`config.mk`:
```
export PLATFORM = asap7
export DESIGN_NAME = spindle_drive_seq
export DESIGN_NICKNAME = d
export VERILOG_FILES = /design/src/rtl/spindle_pkg.sv /design/src/rtl/phase_timer.sv /design/src/rtl/spindle_drive_seq.sv
export SDC_FILE = /design/constraint.sdc
export NUM_CORES = 1
export LEC_CHECK = 0
export BUFFER_PORTS_ARGS = -buffer_cell BUFx2_ASAP7_75t_R
export CORE_UTILIZATION = 50
export CORNER = TC
export DETAILED_ROUTE_END_ITERATION = 10
export PLACE_DENSITY_LB_ADDON = 0.08
export SYNTH_ARGS = -nofsm -noshare
export SYNTH_HDL_FRONTEND = slang
export SYNTH_SLANG_ARGS = --single-unit
```
`constraint.sdc`:
```
# times in ps, capacitances in fF
create_clock -name clk -period 820 [get_ports clk]
set_input_delay 41 -clock clk [delete_from_list [all_inputs] [get_ports clk]]
set_output_delay 41 -clock clk [all_outputs]
set_load 5 [all_outputs]
```
`src/rtl/spindle_pkg.sv`:
```
// Shared state type, state code width and sizing helper for the spindle drive sequencer.
package spindle_pkg;

  localparam int STATE_W = 3;

  typedef enum logic [STATE_W-1:0] {
    IDLE  = 3'd0,
    STAR  = 3'd1,
    DEAD  = 3'd2,
    DELTA = 3'd3,
    BRAKE = 3'd4,
    FAULT = 3'd5
  } state_t;

  function automatic int max_of(input int a, input int b);
    return (a > b) ? a : b;
  endfunction

endpackage

```
`src/rtl/phase_timer.sv`:
```
// Cycle counter with synchronous clear; done is high on the cycle count == limit-1.
module phase_timer #(
  parameter int W = 8
) (
  input  logic         clk,
  input  logic         rst,
  input  logic         clr,
  input  logic         en,
  input  logic [W-1:0] limit,
  output logic         done
);

  logic [W-1:0] count;

  always_ff @(posedge clk) begin
    if (rst || clr) begin
      count <= '0;
    end else if (en) begin
      count <= count + W'(1);
    end
  end

  assign done = en && (count == limit - W'(1));

endmodule

```
`src/rtl/spindle_drive_seq.sv`:
```
// Star-delta spindle contactor sequencer with timed brake, e-stop and latched fault.
// Define SPINDLE_FB_CHECK_EN to enable main-contactor feedback supervision.
module spindle_drive_seq
  import spindle_pkg::*;
#(
  parameter int STAR_CYCLES       = 100_000_000,
  parameter int DEADTIME_CYCLES   = 2_500_000,
  parameter int BRAKE_CYCLES      = 50_000_000,
  parameter int FB_TIMEOUT_CYCLES = 25_000_000
) (
  input  logic               clk,
  input  logic               rst,
  input  logic               control,
  input  logic               fb_main,
  input  logic               estop,
  input  logic               fault_clr,
  output logic               k_main,
  output logic               k_star,
  output logic               k_delta,
  output logic               brake,
  output logic               running,
  output logic               fault,
  output logic [STATE_W-1:0] state_o
);

  localparam int MAX_CNT = max_of(max_of(STAR_CYCLES, DEADTIME_CYCLES),
                                  max_of(BRAKE_CYCLES, FB_TIMEOUT_CYCLES));
  localparam int CNT_W   = $clog2(MAX_CNT) + 1;

  state_t           state, next_state;
  logic             ph_done, ph_en, fb_fault;
  logic [CNT_W-1:0] ph_limit;
  logic             main_d, star_d, delta_d, brake_d, running_d, fault_d;

  always_comb begin
    ph_en    = 1'b1;
    ph_limit = CNT_W'(STAR_CYCLES);
    case (state)
      STAR:    ph_limit = CNT_W'(STAR_CYCLES);
      DEAD:    ph_limit = CNT_W'(DEADTIME_CYCLES);
      BRAKE:   ph_limit = CNT_W'(BRAKE_CYCLES);
      default: ph_en    = 1'b0;
    endcase
  end

  phase_timer #(.W(CNT_W)) u_phase (
    .clk   (clk),
    .rst   (rst),
    .clr   (next_state != state),
    .en    (ph_en),
    .limit (ph_limit),
    .done  (ph_done)
  );

`ifdef SPINDLE_FB_CHECK_EN
  logic fb_seen, wd_done, star_entry, fb_active;

  assign fb_active  = (state == STAR) || (state == DEAD) || (state == DELTA);
  assign star_entry = (state != STAR) && (next_state == STAR);

  phase_timer #(.W(CNT_W)) u_watchdog (
    .clk   (clk),
    .rst   (rst),
    .clr   (star_entry),
    .en    (state == STAR),
    .limit (CNT_W'(FB_TIMEOUT_CYCLES)),
    .done  (wd_done)
  );

  always_ff @(posedge clk) begin
    if (rst || star_entry) begin
      fb_seen <= 1'b0;
    end else if (fb_active && fb_main) begin
      fb_seen <= 1'b1;
    end
  end

  // Low feedback is a fault once it has been seen, or at watchdog expiry if never seen.
  assign fb_fault = fb_active && !fb_main && (fb_seen || ((state == STAR) && wd_done));
`else
  logic unused_fb;
  assign unused_fb = fb_main;
  assign fb_fault  = 1'b0;
`endif

  always_ff @(posedge clk) begin
    if (rst) begin
      state   <= IDLE;
      k_main  <= 1'b0;
      k_star  <= 1'b0;
      k_delta <= 1'b0;
      brake   <= 1'b0;
      running <= 1'b0;
      fault   <= 1'b0;
    end else begin
      state   <= next_state;
      k_main  <= main_d;
      k_star  <= star_d;
      k_delta <= delta_d;
      brake   <= brake_d;
      running <= running_d;
      fault   <= fault_d;
    end
  end

  always_comb begin
    next_state = state;
    case (state)
      IDLE: begin
        if (estop)        next_state = FAULT;
        else if (control) next_state = STAR;
      end
      STAR: begin
        if (estop || fb_fault) next_state = FAULT;
        else if (!control)     next_state = BRAKE;
        else if (ph_done)      next_state = DEAD;
      end
      DEAD: begin
        if (estop || fb_fault) next_state = FAULT;
        else if (!control)     next_state = BRAKE;
        else if (ph_done)      next_state = DELTA;
      end
      DELTA: begin
        if (estop || fb_fault) next_state = FAULT;
        else if (!control)     next_state = BRAKE;
      end
      BRAKE: begin
        if (estop)        next_state = FAULT;
        else if (ph_done) next_state = IDLE;
      end
      FAULT: begin
        if (fault_clr && !control && !estop) next_state = IDLE;
      end
      default: next_state = FAULT;
    endcase
  end

  // Outputs decode the upcoming state so the registers match the state from its first cycle.
  always_comb begin
    main_d    = 1'b0;
    star_d    = 1'b0;
    delta_d   = 1'b0;
    brake_d   = 1'b0;
    running_d = 1'b0;
    fault_d   = 1'b0;
    case (next_state)
      STAR:  begin main_d = 1'b1; star_d = 1'b1; end
      DEAD:  main_d = 1'b1;
      DELTA: begin main_d = 1'b1; delta_d = 1'b1; running_d = 1'b1; end
      BRAKE: brake_d = 1'b1;
      FAULT: begin brake_d = 1'b1; fault_d = 1'b1; end
      default: ;
    endcase
  end

  assign state_o = state;

endmodule

```
After elaboration in Yosys (flattened, before gate mapping)
Cells that the tools add are included.
{"block": "classes", "n_addsub": 2, "eq_ne": 12, "n_mux": 21, "reduce_logical": 10}
{"operator": "$pmux W27 S2", "count": 1}
{"operator": "$mux W3", "count": 13}
{"operator": "$add A28 B1 Y28 const B", "count": 1}
{"operator": "$eq A28 B28 Y1", "count": 1}
{"operator": "$sub A27 B1 Y28 const B", "count": 1}
{"operator": "$pmux W3 S6", "count": 1}
{"operator": "$eq A3 B2 Y1 const B", "count": 4}
{"operator": "$eq A3 B3 Y1 const B", "count": 4}
{"operator": "$eq A3 B1 Y1 const B", "count": 2}
{"operator": "$mux W1", "count": 6}
{"operator": "$reduce_or A3 Y1", "count": 2}
{"operator": "$logic_and A1 B1 Y1", "count": 3}
{"operator": "$logic_not A3 Y1", "count": 1}
{"operator": "$ne A3 B3 Y1", "count": 1}
{"operator": "$logic_not A1 Y1", "count": 2}
{"operator": "$reduce_or A2 Y1", "count": 1}
{"operator": "$logic_or A1 B1 Y1", "count": 1}
{"block": "totals", "reg_bits": 36, "in_bits": 6, "out_inout_bits": 9, "elab_cells": 52}

Logic depth before layout (Yosys ltp)
Gate-level depths: netlist of the first run.
{"block": "logic_depth", "word_depth": 12, "ltp_mapped": 11, "ltp_nobuf": 8}

Hierarchy
A second synthesis of the first run with hierarchy kept.
{"block": "hier_totals", "cells_unflattened": 321, "hier_area_um2": 39.074}
{"mod": "phase_timer", "n_inst": 1, "cells_per_inst": 256, "area_each_um2": 31.770, "seq_area_each_um2": 8.165}
{"mod": "spindle_drive_seq", "n_inst": 1, "cells_per_inst": 65, "area_each_um2": 7.305, "seq_area_each_um2": 2.041}

Worst setup path after synthesis of the first run
OpenSTA, ideal clock, no wires.
{"block": "synth_path", "path_kind": "register to register", "from": "register state[0] (netlist: state_o[0])", "to": "register u_phase.count[27]", "setup_time_ps": 20.2, "arrival_ps": 422.6, "required_time_ps": 799.8, "slack_ps": 377.2, "path_stages_with_launch": 11, "path_buffers": 2, "period_less_slack_ps": 442.8, "path_cell_list": "DFFHQNx1 -> XNOR2x1 -> AO21x1 -> BUFx6f -> OR5x1 -> BUFx3 -> OR4x1 -> OR5x1 -> OR4x1 -> XOR2x2 -> AND3x2"}
{"block": "synth_via", "elab_chain_len": 11, "word_cells_on_any_way": 28, "classes_between": "1 x add/sub; 7 x eq/ne; 16 x mux; 4 x reduce/logical"}
{"element": "start: declaration", "line": "spindle_drive_seq.sv:30", "text": "state_t state, next_state;"}
{"element": "start signal: assignment", "line": "spindle_drive_seq.sv:96", "text": "state <= next_state;"}
{"element": "$eq A3 B3 Y1 or $eq A3 B2 Y1 (tied branches)", "line": "spindle_drive_seq.sv:38, spindle_drive_seq.sv:108"}
{"element": "$pmux W27 S2", "line": "spindle_drive_seq.sv:38", "text": "case (state)"}
{"element": "$sub A27 B1 Y28", "line": "phase_timer.sv:23", "text": "assign done = en && (count == limit - W'(1));"}
{"element": "$eq A28 B28 Y1", "line": "phase_timer.sv:23"}
{"element": "$logic_and A1 B1 Y1", "line": "phase_timer.sv:23"}
{"element": "$mux W3, on equally long branches", "line": "spindle_drive_seq.sv:121, spindle_drive_seq.sv:116"}
{"element": "$mux W3, on equally long branches", "line": "spindle_drive_seq.sv:120, spindle_drive_seq.sv:115"}
{"element": "$mux W3, on equally long branches", "line": "spindle_drive_seq.sv:119, spindle_drive_seq.sv:114"}
{"element": "$pmux W3 S6", "line": "spindle_drive_seq.sv:108", "text": "case (state)"}
{"element": "$ne A3 B3 Y1", "line": "spindle_drive_seq.sv:49", "text": ".clr (next_state != state),"}
{"element": "$logic_or A1 B1 Y1", "line": "phase_timer.sv:16", "text": "if (rst || clr) begin"}
{"element": "end signal: assignment", "line": "phase_timer.sv:19", "text": "count <= count + W'(1);"}
{"element": "end: declaration", "line": "phase_timer.sv:13", "text": "logic [W-1:0] count;"}
Parallel ways exist; a longest one is shown, timed or not.
A chain may end at the register's enable or synchronous reset.

Worst setup path after layout of the first run
Same ends and word-level chain as after synthesis.

==> results of run 1 <==
## cell usage after synthesis (all sizes together)
library cell / count
AO21: 9
OR3: 13
NOR3: 1
AOI22: 1
AO22: 2
BUF: 16
NAND2: 9
AND5: 2
XOR2: 10
AND3: 18
DFFHQN: 35
NOR2: 9
OA21: 5
OA211: 2
INV: 18
OR4: 13
AOI21: 2
AND2: 3
XNOR2: 4
OAI21: 12
OR5: 4
AND4: 14
OR2: 6
AO32: 1
OA22: 1
AOI211: 1
## per-stage QoR
step / instance area [µm²] / power [mW] / cells / hold WS, ps
detailed placement: 28.5 / 0.0680 / 262 / 68.1
CTS: 29.1 / 0.0902 / 269 / 7.44
global route: 29.1 / 0.0926 / 269 / 6.03
floorplan: 27.5 / 0.0683 / 211 / 55.7
global placement: 28.5 / 0.0679 / 262 / 67.6
finish: 29.1 / 0.0904 / 269 / 8.22
## kinds of logic (layout without fill, tap and decap cells)
| group | Yosys count | count (layout) | synth area share [%] |
|---|---|---|---|
| flops | 35 | 35 | 37.2 |
| simple gates | 92 | 92 | 31.7 |
| compound gates | 36 | 36 | 14.6 |
| xor+xnor | 14 | 14 | 8.23 |
| buf+inv | 34 | 38 | 8.28 |
## power groups by stage
stage | Clock [mW] | Sequential (mW) | Combinational, mW
final | 0.0245 | 0.0523 | 0.0135
after global routing | 0.0260 | 0.0524 | 0.0141
after CTS | 0.0244 | 0.0524 | 0.0134
after detailed placement | 0 | 0.0546 | 0.0134
after global placement | 0 | 0.0546 | 0.0133
after floorplan | 0 | 0.0538 | 0.0146
## worst register-to-register path, delay by kind of cell (launching register included)
kind / cells / stage delay [ps]
xor gates and xnor gates: 2 / 74
AOI/OAI and AO/OA: 1 / 47
DFF: 1 / 101
and+or+nand+nor: 5 / 280
## state kept, by name, indices dropped and copies added (netlist names)
register / count
brake: 1
u_phase.count: 28
running: 1
state_o: 2
k_main: 1
fault: 1
k_star: 1
## worst paths after layout
check,startpoint,endpoint,slack [ps],depth (start not counted)
max,state_o[0],u_phase.count[27],305,8
min,rst,state_o[1],8,2
max reg2reg,state_o[0],u_phase.count[27],305,8
min reg2reg,u_phase.count[2],u_phase.count[2],69,2
## cell type report
class                      count  area share, %
multi-input combinational    142           51.5
clock buffer                   6           1.51
timing repair buffer          13           3.26
sequential                    35           35.1
tap                           54           5.42
clock inverter                 1          0.251
inverter                      18           2.91
## per-layer routing
metal / GRT usage [%] / vias to the layer above / routed length, µm
M6: 0 / 0 / 0
M4: 2.19 / 14 / 39
M2: 15.4 / 982 / 184
M1: - / 753 / -
M3: 12.0 / 112 / 207
M7: 0 / - / 0
M5: 2.14 / 0 / 13
==> flow_metrics.env, run 1 <==
export IMPL_p_clk_share_pct=27.2
export IMPL_drt_iter0_markers=35
export IMPL_holdBufCountCts=0
export IMPL_wirelength_um=444
export IMPL_synth_seq_cells=35
export IMPL_clk_pin_slew_ps=32
export IMPL_area_growth_pct=5.84
export IMPL_wl_per_cell_um=1.65
export IMPL_die_h_um=9.41
export IMPL_avgSynthCellArea_um2=0.130
export IMPL_cts_tree="built"
export IMPL_required_ps=858
export IMPL_die_area_um2=88.5
export IMPL_internal_power_uw=63.4
export IMPL_gp_congestion=0.533
export IMPL_cpMaxStageDelayCell="DFFHQNx1"
export IMPL_post_route_util_pct=54.3
export IMPL_layout_commonest_cell="DFFHQNx1"
export IMPL_antenna_left=0
export IMPL_cpPeakStageDelay_ps=101
export IMPL_report_final_setup_viol=0
export IMPL_fin_setup_tns_ps=0
export IMPL_netlist_instances=211
export IMPL_ir_drop_mv=0.685
export IMPL_switching_share_pct=29.8
export IMPL_arrival_ps=553
export IMPL_drive_above_1_share_pct=25.1
export IMPL_rsz0062_at_grt="false"
export IMPL_numCtsBuffers=5
export IMPL_fmax_mhz=1940
export IMPL_hp_class="in -> reg"
export IMPL_end_kind="register"
export IMPL_core_um2=53.5
export IMPL_seqPwrFrac_pct=57.9
export IMPL_vias=1861
export IMPL_post_cts_setup_buffer_count=0
export IMPL_antenna_cells=0
export IMPL_slew_limit_headroom_pct=37.5
export IMPL_ios=15
export IMPL_yosysWarnings=1
export IMPL_p_per_area_nw_per_um2=3110
export IMPL_grt_pass1_vias=1639
export IMPL_p_sw_uw=26.9
export IMPL_grt_overflow=0
export IMPL_regArea_um2=10.2
export IMPL_hpwl_um=324
export IMPL_cts_sinks=35
export IMPL_num_rows=27
export IMPL_drv_cap=0
export IMPL_seq_area_frac_synth_pct=37.2
export IMPL_finalCritPeriodShare_pct=62.8
export IMPL_syn_area_um2=27.5
export IMPL_drt_first_pass_iters=3
export IMPL_synth_top_area_share_pct=37.2
export IMPL_nFillCells=265
export IMPL_outcome="complete, no violations"
export IMPL_start_util_pct=51.3
export IMPL_clock_latency_ps=52
export IMPL_p_comb_share_pct=14.9
export IMPL_crit_chain="XNOR2x1 -> AO21x1 -> OR5x1 -> OR4x1 -> OR5x1 -> OR4x1 -> XOR2x2 -> AND3x2"
export IMPL_final_cell_mix="DFFHQNx1 (35), BUFx2 (19), AND3x1 (17), INVx1 (15), AND4x1 (14)"
export IMPL_hold_viol=0
export IMPL_route_detailed_drc=0
export IMPL_cts_resized=0
export IMPL_nets=221
export IMPL_grt_pass1_wl_um=746
export IMPL_grt_max_degree=29
export IMPL_yosys_cell_types_count=33
export IMPL_skew_ps=5.19
export IMPL_slew_violations=0
export IMPL_post_place_ws_ps=310
export IMPL_avgViaCountPerCell=6.92
export IMPL_syn_num_nets=217
export IMPL_yosysTopAreaCell="DFFHQNx1"
export IMPL_gr_usage_all_layers_pct=6.49
export IMPL_htreeDepth=2
export IMPL_synth_area_leaders="DFFHQNx1 (37%), XOR2x2 (5.8%), AND3x1 (5.4%)"
export IMPL_p_leak_nw=24.3
export IMPL_cts_buffer_depth=2
export IMPL_multi_input_area_um2=15.0
export IMPL_path_buf_inv=0
export IMPL_cp_start_kind="register"
export IMPL_cp_max_fo=12
export IMPL_port_buffers=13
export IMPL_die_w_um=9.41
export IMPL_worstMarginPinSlew_ps=200
export IMPL_worstSetupPathType="reg -> reg"
export IMPL_clockRootBuffer="BUFx2"
export IMPL_critPathTopFamily="simple AND/OR/NAND/NOR gates"
export IMPL_layout_min_cycle_time_ps=515
export IMPL_setup_slack_ps=305
Note: power is estimated with default switching activity, not from simulation.
==> inputs of run 2 (changes only) <==
clock period = 505 ps   (was 820 ps; I/O delays follow)
==> run 2 against run 1 <==
  * Register-to-register slack lost 250 ps
  * Die area stayed put
  * First-iteration DRC count is 14% lower
  * Non-clock buffer count grew 8
  * Sequential power up 61%
  * Sequential share of layout area is 1.5 points lower
  * Combinational power rose by 83%
  * Wire length up 2.7%
  * Largest cell class unchanged
  * Highest routed layer unchanged
==> flow_metrics.env, run 2 (same netlist as run 1, synthesis figures left out) <==
export IMPL_fin_setup_tns_ps=0
export IMPL_hold_depth=3
export IMPL_num_rows=27
export IMPL_die_h_um=9.41
export IMPL_slew_violations=0
export IMPL_hold_viol=0
export IMPL_crit_path_start="brake"
export IMPL_worstMarginPinSlew_ps=111
export IMPL_drive_above_1_share_pct=28.1
export IMPL_fmax_mhz=2200
export IMPL_m3_length_um=225
export IMPL_path_buf_inv=2
export IMPL_wirelength_um=456
export IMPL_cp_max_fo=28
export IMPL_final_cell_mix="DFFHQNx1 (35), BUFx2 (20), AND3x1 (17), INVx1 (15), AND4x1 (14)"
export IMPL_numCtsBuffers=5
export IMPL_cp_start_kind="register"
export IMPL_cts_resized=0
export IMPL_drv_cap=0
export IMPL_p_leak_nw=26.3
export IMPL_stdcell_count=278
export IMPL_outcome="complete, no violations"
export IMPL_dp_cells=268
export IMPL_hp_class="in -> reg"
export IMPL_grt_pass1_wl_um=752
export IMPL_r2r_end="u_phase.count[10]"
export IMPL_vias=1864
export IMPL_end_kind="register"
export IMPL_clock_latency_ps=53
export IMPL_drt_first_pass_iters=3
export IMPL_port_buffers=13
export IMPL_clockRootBuffer="BUFx2"
export IMPL_die_area_um2=88.5
export IMPL_wl_m2_um=188
export IMPL_gp_congestion=0.533
export IMPL_slew_limit_headroom_pct=65.2
export IMPL_avgViaCountPerCell=6.71
export IMPL_layout_commonest_cell="DFFHQNx1"
export IMPL_dr_wl_m4_um=28
export IMPL_finalCritPeriodShare_pct=90.0
export IMPL_cpPeakStageDelay_ps=90
export IMPL_post_cts_setup_buffer_count=0
export IMPL_report_final_setup_viol=0
export IMPL_skew_ps=5.23
export IMPL_reg2reg_slack_ps=50
export IMPL_area_growth_pct=10.4
export IMPL_die_w_um=9.41
export IMPL_largest_reg_flops=28
export IMPL_grt_pass1_vias=1742
export IMPL_drt_iter0_markers=30
export IMPL_wl_per_cell_um=1.64
export IMPL_worstSetupPathType="reg -> reg"
export IMPL_route_detailed_drc=0
export IMPL_htreeDepth=2
export IMPL_holdBufCountCts=2
export IMPL_cts_sinks=35
export IMPL_gr_usage_all_layers_pct=6.60
export IMPL_ir_drop_mv=1.87
export IMPL_layout_min_cycle_time_ps=455
export IMPL_rsz0062_at_grt="false"
export IMPL_hold_start="rst"
export IMPL_core_um2=53.5
export IMPL_grt_max_degree=29
export IMPL_worstReg2RegStart="brake"
export IMPL_post_route_util_pct=56.6
export IMPL_crit_chain="INVx2 -> OR3x1 -> OA211x2 -> OR4x1 -> OA21x2 -> AOI211x1 -> AO21x1 -> BUFx3 -> AND4x1"
export IMPL_regMostFlops="u_phase.count"
export IMPL_holdPathEnd="running"
export IMPL_critPathTopFamily="simple AND/OR/NAND/NOR gates"
export IMPL_hpwl_um=341
export IMPL_highest_layer="M5"
export IMPL_nets=229
export IMPL_antenna_cells=0
export IMPL_clk_pin_slew_ps=34
export IMPL_cts_tree="built"
export IMPL_cts_buffer_depth=2
export IMPL_required_ps=544
export IMPL_cpMaxStageDelayCell="DFFHQNx1"
export IMPL_p_per_area_nw_per_um2=5760
export IMPL_grt_overflow=0
export IMPL_start_util_pct=51.3
export IMPL_ios=15
export IMPL_arrival_ps=494
export IMPL_ff2ff_path_depth=9
export IMPL_antenna_left=0
run 2: worst max-delay path by stage:
| stage | end | slack (ps) | depth (start not counted) |
|---|---|---|---|
| CTS | u_phase.count[20] | 54 | 9 |
| finish | u_phase.count[10] | 50 | 9 |
| global placement | u_phase.count[21] | 59 | 9 |
| global route | u_phase.count[23] | 37 | 9 |
| detailed placement | u_phase.count[20] | 56 | 9 |
| floorplan | u_phase.count[27] | 62 | 10 |
run 2: metrics by stage:
stage / setup WS [ps] / hold slack [ps] / cell area (µm²) / total power, mW
global placement: 59.1 / 51.8 / 29.1 / 0.112
global route: 37.3 / 4.33 / 30.3 / 0.179
floorplan: 62.2 / 39.9 / 27.5 / 0.111
CTS: 54.3 / 5.10 / 30.3 / 0.175
detailed placement: 55.6 / 51.9 / 29.1 / 0.113
finish: 50.4 / 6.80 / 30.3 / 0.175
run 2: layout make-up:
cell class | count | area [µm²]
Clock buffer | 8 | 1.04
Fill cell | 295 | 23.2
Inverter | 18 | 0.846
Multi-Input combinational cell | 142 | 15.0
Sequential cell | 35 | 10.2
Tap cell | 54 | 1.57
Timing Repair Buffer | 21 | 1.68
run 2: power breakdown:
part	switching [mW]	total, mW	leakage [nW]	internal, mW
registers	0.00163	0.0844	7.69	0.0828
logic	0.0155	0.0247	17.3	0.00916
clock network	0.0287	0.0655	1.33	0.0368
run 2: per-layer routing:
metal  vias up  global-route usage, %
M5           0                   2.24
M2        1003                   14.5
M1         769                      -
M6           0                      0
M7           -                      0
M3          77                   13.1
M4          15                   2.19
run 2: worst min-delay path: cells and delay by family:
family        cells  cell delay [ps]
buf+inv           2               37
simple gates      1               13
==> inputs of run 3 (changes only) <==
SYNTH_HIERARCHICAL = 1   (was default)
SYNTH_MINIMUM_KEEP_SIZE = 0   (was default)
==> run 3 against run 2 <==
  * The run now ends with setup timing unresolved
  * Synthesized area is 42% higher
  * Hold slack better by 3.6 ps
  * Clock skew is 1.0 ps lower
  * Clock power is 29% lower
  * Fmax is 21% lower
  * Synthesized cell count is 52% higher
  * Register-to-register slack worse by 120 ps
  * Final area is 58% higher
==> flow_metrics.env, run 3 <==
export IMPL_fin_setup_tns_ps=-1788
export IMPL_nets=412
export IMPL_rsz0062_at_grt="true"
export IMPL_slew_violations=0
export IMPL_ys_flop_type="DFFHQNx1"
export IMPL_avgViaCountPerCell=6.30
export IMPL_ir_drop_mv=1.04
export IMPL_cts_tree="built"
export IMPL_synth_seq_cells=35
export IMPL_drive_above_1_share_pct=38.3
export IMPL_route_detailed_drc=0
export IMPL_regMostFlops="u_phase/count"
export IMPL_dp_cells=456
export IMPL_area_growth_pct=22.5
export IMPL_clock_latency_ps=52
export IMPL_grt_pass1_wl_um=1190
export IMPL_grt_pass1_vias=2627
export IMPL_largest_reg_flops=28
export IMPL_multi_input_area_um2=26.9
export IMPL_core_um2=76.0
export IMPL_synthArstFlopShare_pct=0
export IMPL_regArea_um2=10.2
export IMPL_p_per_area_nw_per_um2=3950
export IMPL_antenna_left=0
export IMPL_vias=2966
export IMPL_placed_area_um2=45.9
export IMPL_synth_common_cells="OR3x1 (38), DFFHQNx1 (35), INVx1 (29), XOR2x2 (29), AND3x1 (26)"
export IMPL_setup_slack_ps=-66.9
export IMPL_worstMarginPinSlew_ps=67.5
export IMPL_yosys_cell_types_count=34
export IMPL_port_buffers=13
export IMPL_hp_class="in -> reg"
export IMPL_htreeDepth=2
export IMPL_arrival_ps=613
export IMPL_hold_viol=0
export IMPL_stdcell_count=471
export IMPL_netlist_instances=321
export IMPL_numCtsBuffers=5
export IMPL_drt_iter0_markers=102
export IMPL_p_total_uw=189
export IMPL_violations="setup timing"
export IMPL_worstSetupPathType="reg -> reg"
export IMPL_yosysMostFrequentCell="OR3x1"
export IMPL_syn_area_um2=39.1
export IMPL_gr_usage_all_layers_pct=7.60
export IMPL_synth_top_area_share_pct=26.1
export IMPL_slew_limit_headroom_pct=78.9
export IMPL_drt_first_pass_iters=3
export IMPL_ios=15
export IMPL_gp_congestion=0.538
export IMPL_drv_cap=0
export IMPL_finalCritPeriodShare_pct=113
export IMPL_layout_min_cycle_time_ps=572
export IMPL_synth_area_leaders="DFFHQNx1 (26%), XOR2x2 (12%), OR3x1 (8.5%)"
export IMPL_nFillCells=425
export IMPL_yosysTopAreaCell="DFFHQNx1"
export IMPL_cp_start_kind="register"
export IMPL_wl_per_cell_um=1.52
export IMPL_skew_ps=4.22
export IMPL_antenna_cells=0
export IMPL_post_place_ws_ps=-77.4
export IMPL_yosysWarnings=33
export IMPL_p_leak_nw=46.2
export IMPL_cts_buffer_depth=2
export IMPL_num_rows=32
export IMPL_report_final_setup_viol=29
export IMPL_avgSynthCellArea_um2=0.122
export IMPL_cp_max_fo=7
export IMPL_required_ps=546
export IMPL_end_kind="register"
export IMPL_clk_pin_slew_ps=32
export IMPL_wirelength_um=718
export IMPL_die_w_um=10.8
export IMPL_die_area_um2=118
export IMPL_cts_sinks=35
export IMPL_outcome="complete, but fails checks"
export IMPL_grt_max_degree=14
export IMPL_layout_commonest_cell="OR3x1"
export IMPL_clockRootBuffer="BUFx2"
export IMPL_fmax_mhz=1750
export IMPL_hpwl_um=543
export IMPL_grt_overflow=0
export IMPL_die_h_um=10.8
export IMPL_start_util_pct=51.4
export IMPL_stdcell_area_um2=47.9
export IMPL_final_cell_mix="OR3x1 (38), DFFHQNx1 (34), TIELOx1 (32), BUFx3 (31), XOR2x2 (29)"
export IMPL_seq_area_frac_synth_pct=26.1
## run 3: cells by family (layout without fill, tap and decap cells)
group,after synthesis,count (layout),share of synthesized area (%)
compound gates,37,37,10.4
flops,35,35,26.1
other cells,2,37,0.224
xor+xnor,46,46,18.9
simple gates,158,158,38.1
buf+inv,43,94,6.27
## run 3: report_power, final
| part | internal [mW] | leakage, nW | switching, mW | total [mW] |
|---|---|---|---|---|
| clock | 0.0192 | 0.682 | 0.0273 | 0.0465 |
| sequential | 0.0835 | 7.74 | 0.00108 | 0.0845 |
| combinational | 0.0282 | 37.8 | 0.0299 | 0.0582 |
## run 3: worst paths after layout
path,start,endpoint,slack (ps),depth (start not counted)
setup / recovery,state_o[1],u_phase/count[26],-67,17
hold / removal,rst,fault,10,3
setup reg to reg,state_o[1],u_phase/count[26],-67,17
hold reg to reg,u_phase/count[26],u_phase/count[26],72,2
## run 3: worst max-delay path: stages, from the launching register on
cell,delay [ps]
DFFHQNx2,69
XOR2x2,32
AND2x4,19
OR4x1,45
OR3x1,37
OR2x2,26
XNOR2x2,28
AND5x1,35
AND4x1,31
AND5x2,37
INVx2,10
AND4x1,16
OA33x2,41
AND3x1,19
OR3x1,35
NOR2x2,26
BUFx6f,28
AND3x1,25
## run 3: repair_timing
action / CTS / global route
setup buffers: 3 / 0
gates cloned: 3 / 0
hold buffers: 1 / 0
endpoints found under the setup margin: 31 / 31
gates resized for setup: 11 / 4
endpoints found under the hold margin: 3 / 0
pin swaps: 7 / 8
## run 3: per-layer routing
layer,vias up,share of wire [%],track usage [%],wire [µm]
M1,1250,-,-,-
M2,1608,44,18.7,318
M3,99,49,15.1,353
M4,9,5.4,1.50,39
M5,0,0.97,1.46,7
M6,0,0,0,0
M7,-,0,0,0
## run 3: area by class of cell
type | count | share of cell area (%)
clock buffers | 8 | 1.40
inverters | 32 | 3.11
multi-input cells | 241 | 56.1
flip-flops and latches | 35 | 21.4
well taps | 64 | 3.90
tie cells | 37 | 3.38
repair buffers | 54 | 10.7
## run 3: per-stage QoR
stage / utilization (%) / hold WS, ps
after global routing: 62.9 / 8.53
after floorplan: - / 20.9
after detailed placement: 60.3 / 55.3
final: 62.9 / 10.4
after CTS: 62.7 / 7.93
after global placement: 60.3 / 54.0
